### src/rtl/wb_port_arbiter_if.sv
// Register-file write-port bundle: pipeline write-back, auxiliary requester,
// decode hazard probes and the arbitrated register-file write.
interface wb_port_arbiter_if #(
   parameter int ADDR_W = 5,
   parameter int DATA_W = 32
) ();
   logic              wb_we;
   logic [ADDR_W-1:0] wb_addr;
   logic [DATA_W-1:0] wb_data;
   logic              aux_valid;
   logic [ADDR_W-1:0] aux_addr;
   logic [DATA_W-1:0] aux_data;
   logic              aux_ready;
   logic [ADDR_W-1:0] rd_addr_a;
   logic [ADDR_W-1:0] rd_addr_b;
   logic              hazard_a;
   logic              hazard_b;
   logic              stall_req;
   logic              rf_we;
   logic [ADDR_W-1:0] rf_addr;
   logic [DATA_W-1:0] rf_data;

   modport master (
      output wb_we, wb_addr, wb_data, aux_valid, aux_addr, aux_data,
             rd_addr_a, rd_addr_b,
      input  aux_ready, hazard_a, hazard_b, stall_req, rf_we, rf_addr, rf_data
   );

   modport slave (
      input  wb_we, wb_addr, wb_data, aux_valid, aux_addr, aux_data,
             rd_addr_a, rd_addr_b,
      output aux_ready, hazard_a, hazard_b, stall_req, rf_we, rf_addr, rf_data
   );
endinterface

### src/rtl/wb_port_arbiter.sv
// Register-file write-port arbiter. Pipeline write-back always wins; auxiliary
// writes are buffered and drained into idle slots, with a starvation stall.
//
// state     | meaning
// ----------+------------------------------------------------------------
// S_IDLE    | FIFO empty, wait counter cleared
// S_PENDING | buffered writes present, counting cycles blocked by write-back
// S_STARVED | head blocked MAX_WAIT cycles; stall_req held until a valid pop
module wb_port_arbiter #(
   parameter int DEPTH    = 4,
   parameter int MAX_WAIT = 8,
   parameter int ADDR_W   = 5,
   parameter int DATA_W   = 32
) (
   input logic             clk,
   input logic             rst,
   wb_port_arbiter_if.slave bus
);
   localparam int PTR_W  = $clog2(DEPTH);
   localparam int CNT_W  = PTR_W + 1;
   localparam int WAIT_W = $clog2(MAX_WAIT + 1);

   typedef enum logic [1:0] {S_IDLE, S_PENDING, S_STARVED} state_t;

   logic [ADDR_W-1:0] f_addr [DEPTH];
   logic [DATA_W-1:0] f_data [DEPTH];
   logic [DEPTH-1:0]  f_vld;
   logic [PTR_W-1:0]  rd_ptr, wr_ptr, sel_off, sel_idx;
   logic [CNT_W-1:0]  count, count_nxt, lead_inv, pop_n;
   logic              wbe, aux_rdy, acc_nz, found, issue_fifo, bypass, push, blocked;
   logic              hit_a, hit_b;
   logic              rf_we_q, rf_is_aux;
   logic [ADDR_W-1:0] rf_addr_q;
   logic [DATA_W-1:0] rf_data_q;
   state_t            state_q, state_d;
   logic [WAIT_W-1:0] wait_q, wait_d;

   // Request qualification, oldest-valid-entry search and push/pop bookkeeping.
   // Killed entries in front of the oldest valid one are dropped for free.
   always_comb begin
      wbe     = bus.wb_we && (bus.wb_addr != '0);
      aux_rdy = (count < CNT_W'(DEPTH));
      acc_nz  = bus.aux_valid && aux_rdy && (bus.aux_addr != '0);
      found   = 1'b0;
      sel_off = '0;
      for (int i = 0; i < DEPTH; i++) begin
         if (!found && (CNT_W'(i) < count) && f_vld[PTR_W'(rd_ptr + PTR_W'(i))]) begin
            found   = 1'b1;
            sel_off = PTR_W'(i);
         end
      end
      sel_idx    = PTR_W'(rd_ptr + sel_off);
      lead_inv   = found ? {1'b0, sel_off} : count;
      issue_fifo = !wbe && found;
      bypass     = !wbe && !found && acc_nz;
      push       = acc_nz && !bypass;
      blocked    = wbe && found;
      pop_n      = lead_inv + CNT_W'(issue_fifo);
      count_nxt  = count - pop_n + CNT_W'(push);
   end

   // Read-address hazards against live buffered entries and the in-flight aux write.
   always_comb begin
      hit_a = 1'b0;
      hit_b = 1'b0;
      for (int i = 0; i < DEPTH; i++) begin
         if ((CNT_W'(i) < count) && f_vld[PTR_W'(rd_ptr + PTR_W'(i))]) begin
            if (f_addr[PTR_W'(rd_ptr + PTR_W'(i))] == bus.rd_addr_a) hit_a = 1'b1;
            if (f_addr[PTR_W'(rd_ptr + PTR_W'(i))] == bus.rd_addr_b) hit_b = 1'b1;
         end
      end
      if (rf_we_q && rf_is_aux && (rf_addr_q == bus.rd_addr_a)) hit_a = 1'b1;
      if (rf_we_q && rf_is_aux && (rf_addr_q == bus.rd_addr_b)) hit_b = 1'b1;
   end

   assign bus.aux_ready = aux_rdy;
   assign bus.hazard_a  = (bus.rd_addr_a != '0) && hit_a;
   assign bus.hazard_b  = (bus.rd_addr_b != '0) && hit_b;
   assign bus.stall_req = (state_q == S_STARVED);
   assign bus.rf_we     = rf_we_q;
   assign bus.rf_addr   = rf_addr_q;
   assign bus.rf_data   = rf_data_q;

   // FIFO storage, WAW kill and the registered write-port selection.
   always_ff @(posedge clk) begin
      if (rst) begin
         rd_ptr    <= '0;
         wr_ptr    <= '0;
         count     <= '0;
         f_vld     <= '0;
         rf_we_q   <= 1'b0;
         rf_addr_q <= '0;
         rf_data_q <= '0;
         rf_is_aux <= 1'b0;
      end else begin
         count  <= count_nxt;
         rd_ptr <= PTR_W'(rd_ptr + PTR_W'(pop_n));
         if (wbe) begin
            for (int i = 0; i < DEPTH; i++) begin
               if (f_addr[i] == bus.wb_addr) f_vld[i] <= 1'b0;
            end
         end
         // the newly accepted aux write is younger than the write-back, so it survives the kill
         if (push) begin
            f_addr[wr_ptr] <= bus.aux_addr;
            f_data[wr_ptr] <= bus.aux_data;
            f_vld[wr_ptr]  <= 1'b1;
            wr_ptr         <= PTR_W'(wr_ptr + 1'b1);
         end
         if (wbe) begin
            rf_we_q   <= 1'b1;
            rf_addr_q <= bus.wb_addr;
            rf_data_q <= bus.wb_data;
            rf_is_aux <= 1'b0;
         end else if (issue_fifo) begin
            rf_we_q   <= 1'b1;
            rf_addr_q <= f_addr[sel_idx];
            rf_data_q <= f_data[sel_idx];
            rf_is_aux <= 1'b1;
         end else if (bypass) begin
            rf_we_q   <= 1'b1;
            rf_addr_q <= bus.aux_addr;
            rf_data_q <= bus.aux_data;
            rf_is_aux <= 1'b1;
         end else begin
            rf_we_q   <= 1'b0;
         end
      end
   end

   // Starvation FSM state register.
   always_ff @(posedge clk) begin
      if (rst) begin
         state_q <= S_IDLE;
         wait_q  <= '0;
      end else begin
         state_q <= state_d;
         wait_q  <= wait_d;
      end
   end

   // Starvation FSM next state; leaving STARVED on an emptied FIFO avoids a stuck stall.
   always_comb begin
      state_d = state_q;
      wait_d  = wait_q;
      case (state_q)
         S_IDLE: begin
            wait_d = '0;
            if (count_nxt != '0) state_d = S_PENDING;
         end
         S_PENDING: begin
            if (issue_fifo) wait_d = '0;
            else if (blocked && (wait_q < WAIT_W'(MAX_WAIT))) wait_d = wait_q + 1'b1;
            if (count_nxt == '0) begin
               state_d = S_IDLE;
               wait_d  = '0;
            end else if (wait_d == WAIT_W'(MAX_WAIT)) begin
               state_d = S_STARVED;
            end
         end
         S_STARVED: begin
            if (issue_fifo || (count_nxt == '0)) begin
               wait_d  = '0;
               state_d = (count_nxt != '0) ? S_PENDING : S_IDLE;
            end
         end
         default: begin
            state_d = S_IDLE;
            wait_d  = '0;
         end
      endcase
   end
endmodule

### src/flat_wrapper.sv
// flat-port wrapper written by rule: the top's interface ports become plain ports
module wb_port_arbiter_flat 
#(
   parameter int DEPTH    = 4,
   parameter int MAX_WAIT = 8,
   parameter int ADDR_W   = 5,
   parameter int DATA_W   = 32
)
  (clk, rst, bus_wb_we, bus_wb_addr, bus_wb_data, bus_aux_valid, bus_aux_addr, bus_aux_data, bus_rd_addr_a, bus_rd_addr_b, bus_aux_ready, bus_hazard_a, bus_hazard_b, bus_stall_req, bus_rf_we, bus_rf_addr, bus_rf_data);
  wb_port_arbiter_if #(.ADDR_W(ADDR_W), .DATA_W(DATA_W)) bus_i ();
  input logic clk;
  input logic rst;
  input wire logic [$bits(bus_i.wb_we)-1:0] bus_wb_we;
  input wire logic [$bits(bus_i.wb_addr)-1:0] bus_wb_addr;
  input wire logic [$bits(bus_i.wb_data)-1:0] bus_wb_data;
  input wire logic [$bits(bus_i.aux_valid)-1:0] bus_aux_valid;
  input wire logic [$bits(bus_i.aux_addr)-1:0] bus_aux_addr;
  input wire logic [$bits(bus_i.aux_data)-1:0] bus_aux_data;
  input wire logic [$bits(bus_i.rd_addr_a)-1:0] bus_rd_addr_a;
  input wire logic [$bits(bus_i.rd_addr_b)-1:0] bus_rd_addr_b;
  output wire logic [$bits(bus_i.aux_ready)-1:0] bus_aux_ready;
  output wire logic [$bits(bus_i.hazard_a)-1:0] bus_hazard_a;
  output wire logic [$bits(bus_i.hazard_b)-1:0] bus_hazard_b;
  output wire logic [$bits(bus_i.stall_req)-1:0] bus_stall_req;
  output wire logic [$bits(bus_i.rf_we)-1:0] bus_rf_we;
  output wire logic [$bits(bus_i.rf_addr)-1:0] bus_rf_addr;
  output wire logic [$bits(bus_i.rf_data)-1:0] bus_rf_data;
  assign bus_i.wb_we = bus_wb_we;
  assign bus_i.wb_addr = bus_wb_addr;
  assign bus_i.wb_data = bus_wb_data;
  assign bus_i.aux_valid = bus_aux_valid;
  assign bus_i.aux_addr = bus_aux_addr;
  assign bus_i.aux_data = bus_aux_data;
  assign bus_i.rd_addr_a = bus_rd_addr_a;
  assign bus_i.rd_addr_b = bus_rd_addr_b;
  assign bus_aux_ready = bus_i.aux_ready;
  assign bus_hazard_a = bus_i.hazard_a;
  assign bus_hazard_b = bus_i.hazard_b;
  assign bus_stall_req = bus_i.stall_req;
  assign bus_rf_we = bus_i.rf_we;
  assign bus_rf_addr = bus_i.rf_addr;
  assign bus_rf_data = bus_i.rf_data;
  wb_port_arbiter #(.DEPTH(DEPTH), .MAX_WAIT(MAX_WAIT), .ADDR_W(ADDR_W), .DATA_W(DATA_W)) u_core (.clk(clk), .rst(rst), .bus(bus_i));
endmodule
### config.mk
export PLATFORM = asap7
export DESIGN_NAME = wb_port_arbiter_flat
export DESIGN_NICKNAME = d
export VERILOG_FILES = /design/src/rtl/wb_port_arbiter_if.sv /design/src/rtl/wb_port_arbiter.sv /design/src/flat_wrapper.sv
export SDC_FILE = /design/constraint.sdc
export NUM_CORES = 1
export LEC_CHECK = 0
export BUFFER_PORTS_ARGS = -buffer_cell BUFx2_ASAP7_75t_R
export CELL_PAD_IN_SITES_DETAIL_PLACEMENT = 2
export CELL_PAD_IN_SITES_GLOBAL_PLACEMENT = 2
export CORE_AREA = 2.5 2.5 26.2 26.4
export CORNER = TC
export CTS_BUF_LIST = BUFx8_ASAP7_75t_R
export DETAILED_ROUTE_END_ITERATION = 8
export DIE_AREA = 0 0 28.7 28.9
export GPL_TIMING_DRIVEN = 0
export PLACE_DENSITY_LB_ADDON = 0.05
export REMOVE_ABC_BUFFERS = 1
export SYNTH_ARGS = -nofsm -noshare
export SYNTH_HDL_FRONTEND = slang
export SYNTH_SLANG_ARGS = --single-unit
### constraint.sdc
# times in ps, capacitances in fF
create_clock -name clk -period 845 [get_ports clk]
set_input_delay 0 -clock clk [delete_from_list [all_inputs] [get_ports clk]]
set_output_delay 0 -clock clk [all_outputs]
set_load 1 [all_outputs]
==> impl_metrics.csv <==
group,metric,value,unit
power,ir_drop,0.00225,V
hold_path,worstHoldStart,"bus_wb_data[26]",
flow_run,maxCapViolations,0,
outcome,status,"finished clean",
sta,fin_skew,6.50,ps
cells_and_area,drive_above_1_share,44.5,%
logic_synthesis,yosysTopAreaCellShare,35.7,%
sta,setup_viol,0,
sta,timing.hold.ws,7.73,ps
critical_path,end_kind,"flop",
die,dieArea,829,sq um
grt,m3_usage,15.1,%
power,leakagePower,193,nW
sta,fin_ws,99.3,ps
logic_synthesis,synth-compound-area-share,26.2,%
route,wl_per_cell,2.65,microns
die,start_util,30.0,%
route,vias,13400,
clock_network,path_clk_slew,16,ps
sta,fin_crit,746,ps
cells_and_area,final_core_util,38.1,%
critical_path,rrSetupSlack,99,ps
critical_path,start_kind,"flop",
logic_synthesis,synth_comb_area_leader,"compound AO/OA/AOI/OAI gates",
die,coreArea,556,sq um
route,ant_nets,0,
logic_synthesis,synthTopCellsByCount,"222 x AO21x1, 214 x NAND2x1, 204 x DFFHQNx1, 159 x NOR2x1, 97 x OA211x2",
clock_network,clkLatencyLatePin,85,ps
critical_path,crit_arrival,822,ps
place,dp_hpwl,3540,microns
logic_synthesis,yosysSeqAreaShare,35.7,%
clock_network,htreeDepth,1,
logic_synthesis,ys_warn_count,1,
sta,finalCritPeriodShare,88.2,%
cells_and_area,diodes,0,
grt,gr-total-overflow,0,
logic_synthesis,ys_types,35,
route,drt_iter0_drc,268,
grt,grtUsagem2,16.4,%
sta,hold_viol,0,
place,gp_congestion,0.526,
critical_path,rr_startpoint,"u_core.rd_ptr[0]",
power,power_density,7920,nW/um^2
logic_synthesis,synth_area_leaders,"DFFHQNx1 36%, AO21x1 12%, NAND2x1 11%",
critical_path,worst-path-max-fanout,30,
logic_synthesis,yosys.area_share.adder,0.122,%
cells_and_area,final_cell_count_no_fill,1940,
logic_synthesis,yosys.area_share.simple,25.3,%
critical_path,reg2reg_depth,13,
cells_and_area,area_growth,27.1,%
critical_path,worstSetupPathType,"reg2reg",
logic_synthesis,synthArstFlopShare,0,%
hold_path,hold_end,"u_core.bus.rf_data[26]",
place,place_area,183,sq um
grt,use_m4,2.12,%
critical_path,required,922,ps
grt,grt_start_max_net_pins,44,
route,routed_via_density,6.93,
die,die_w,28.7,microns
logic_synthesis,netlist_instances,1345,
logic_synthesis,synth_area,167,sq um
die,ios,130,
sta,slew_headroom,31.0,%
route,route.detailed.drc,0,
clock_network,cts_buffers,28,
logic_synthesis,synth-xor-area-share,5.67,%
logic_synthesis,yosysMostFrequentCell,"AO21x1",
sta,rsz0062_at_grt,"false",
hold_path,whs_path_depth,5,
clock_network,cts_tree,"done",
die,row_count,87,
grt,grt.busiest_layer,"M2",
die,dieHeight,28.9,microns
sta,fmax,1.34,GHz
critical_path,r2r_end,"u_core.bus.rf_data[13]",
cells_and_area,final_area,212,sq um
logic_synthesis,ys_ff_latch,204,
grt,grt_pass1_wl,7680,microns
route,dr.pass1.iters,4,
route,drt-total-wl,5140,microns
clock_network,cts_buffer_depth,3,
sta,slew_violations,0,
grt,grt_pass1_vias,13400,
logic_synthesis,synth.avg_cell_area,0.124,sq um
cells_and_area,fin_nets,1834,
clock_network,cts_setup_buffers,0,
place,port_buffers,129,
place,placedCellCount,1588,
place,dp_slack,48.4,ps
grt,track_usage,7.30,%
clock_network,clockRootBuffer,"BUFx8",
clock_network,cts_sinks,204,
logic_synthesis,yosysTopAreaCell,"DFFHQNx1",
logic_synthesis,synthFlopType,"DFFHQNx1",
sta,worst_slew_pin_slew,221,ps
hold_path,hold_path_class,"in2reg",
[layer usage]
metal	part of all wire [%]	routed length (microns)	vias up
M2	43	2210	7462
M1	-	-	5422
M4	6.2	321	118
M7	0	0	-
M3	47	2430	443
M6	0	0	0
M5	3.4	177	0
[layout make-up]
type / count / area [sq um]
fillers: 3453 / 344
multi-input cells: 956 / 95.6
flip-flops and latches: 204 / 59.5
repair buffers: 479 / 41.2
clock buffers: 36 / 6.30
well taps: 174 / 5.07
inverters: 76 / 3.35
clock inverters: 15 / 0.816
[kinds of logic (layout without fill, tap and decap cells)]
group | count (synthesis) | after routing
AO/OA/AOI/OAI | 422 | 422
XOR/XNOR | 59 | 59
adder cells (fa/ha/maj) | 1 | 1
buffers and inverters | 185 | 606
flip-flops | 204 | 204
AND/OR/NAND/NOR | 474 | 474
[worst max-delay path by stage]
stage	startpoint	to	slack (ps)	cells after the start
after floorplan	u_core.rd_ptr[0]	u_core.f_data[0][27]	38	7
after global placement	u_core.rd_ptr[0]	u_core.f_data[0][27]	-223	7
after detailed placement	u_core.rd_ptr[0]	u_core.bus.rf_data[13]	48	13
after CTS	u_core.rd_ptr[0]	u_core.bus.rf_data[28]	40	13
after global routing	u_core.rd_ptr[0]	u_core.bus.rf_data[17]	60	13
final	u_core.rd_ptr[0]	u_core.bus.rf_data[13]	99	13
[flip-flops by register name, summed over array words and instances (netlist names)]
register / flops
u_core.wait_q: 4
u_core.bus.rf_we: 1
u_core.state_q: 2
u_core.bus.rf_addr: 5
u_core.bus.rf_data: 32
u_core.wr_ptr: 2
u_core.count: 3
u_core.f_addr: 20
u_core.f_data: 128
u_core.rf_is_aux: 1
u_core.f_vld: 4
u_core.rd_ptr: 2
[worst max-delay path: stages, from the launching register on]
cell	delay [ps]
DFFHQNx1	138
INVx2	93
OA211x2	81
OA21x2	32
OA21x2	31
OAI21x1	59
AND2x2	57
BUFx16f	36
BUFx16f	26
BUFx16f	30
BUFx12	31
NAND2x1	11
AO33x2	40
OA211x2	33
[repair_timing]
action	CTS	global route
gates resized for setup	0	1
hold endpoints to repair	194	0
hold buffers	301	0
endpoints found under the setup margin	0	6
[cell usage in the layout, fill, tap and decap left out, types with 2 or more instances in the layout]
cell type,count
AO32x1,4
AO21x1,222
DFFHQNx1,203
OR3x1,22
OR2x2,4
XNOR2x2,47
OAI21x1,7
OA21x2,34
AND3x1,10
OA211x2,97
OR5x1,4
NOR2x1,159
BUFx8,36
BUFx10,22
AOI21x1,13
AOI221x1,2
BUFx16f,7
INVx1,83
OAI22x1,2
OR4x1,11
AOI22x1,2
XOR2x2,12
BUFx6f,18
AND2x2,28
BUFx2,430
AND5x1,2
AO33x2,36
NAND2x1,214
INVx2,6
AND4x1,16
[metrics by stage]
stage / setup TNS [ps] / power, mW
after CTS: 0 / 1.69
after global placement: -38460 / 1.34
after floorplan: 0 / 1.21
after global routing: 0 / 1.75
after detailed placement: 0 / 1.38
final: 0 / 1.68
[power breakdown]
part / switching (mW) / internal [mW]
Clock: 0.114 / 0.147
Combinational: 0.363 / 0.463
Sequential: 0.109 / 0.481
Power figures use the tool's default switching activity.
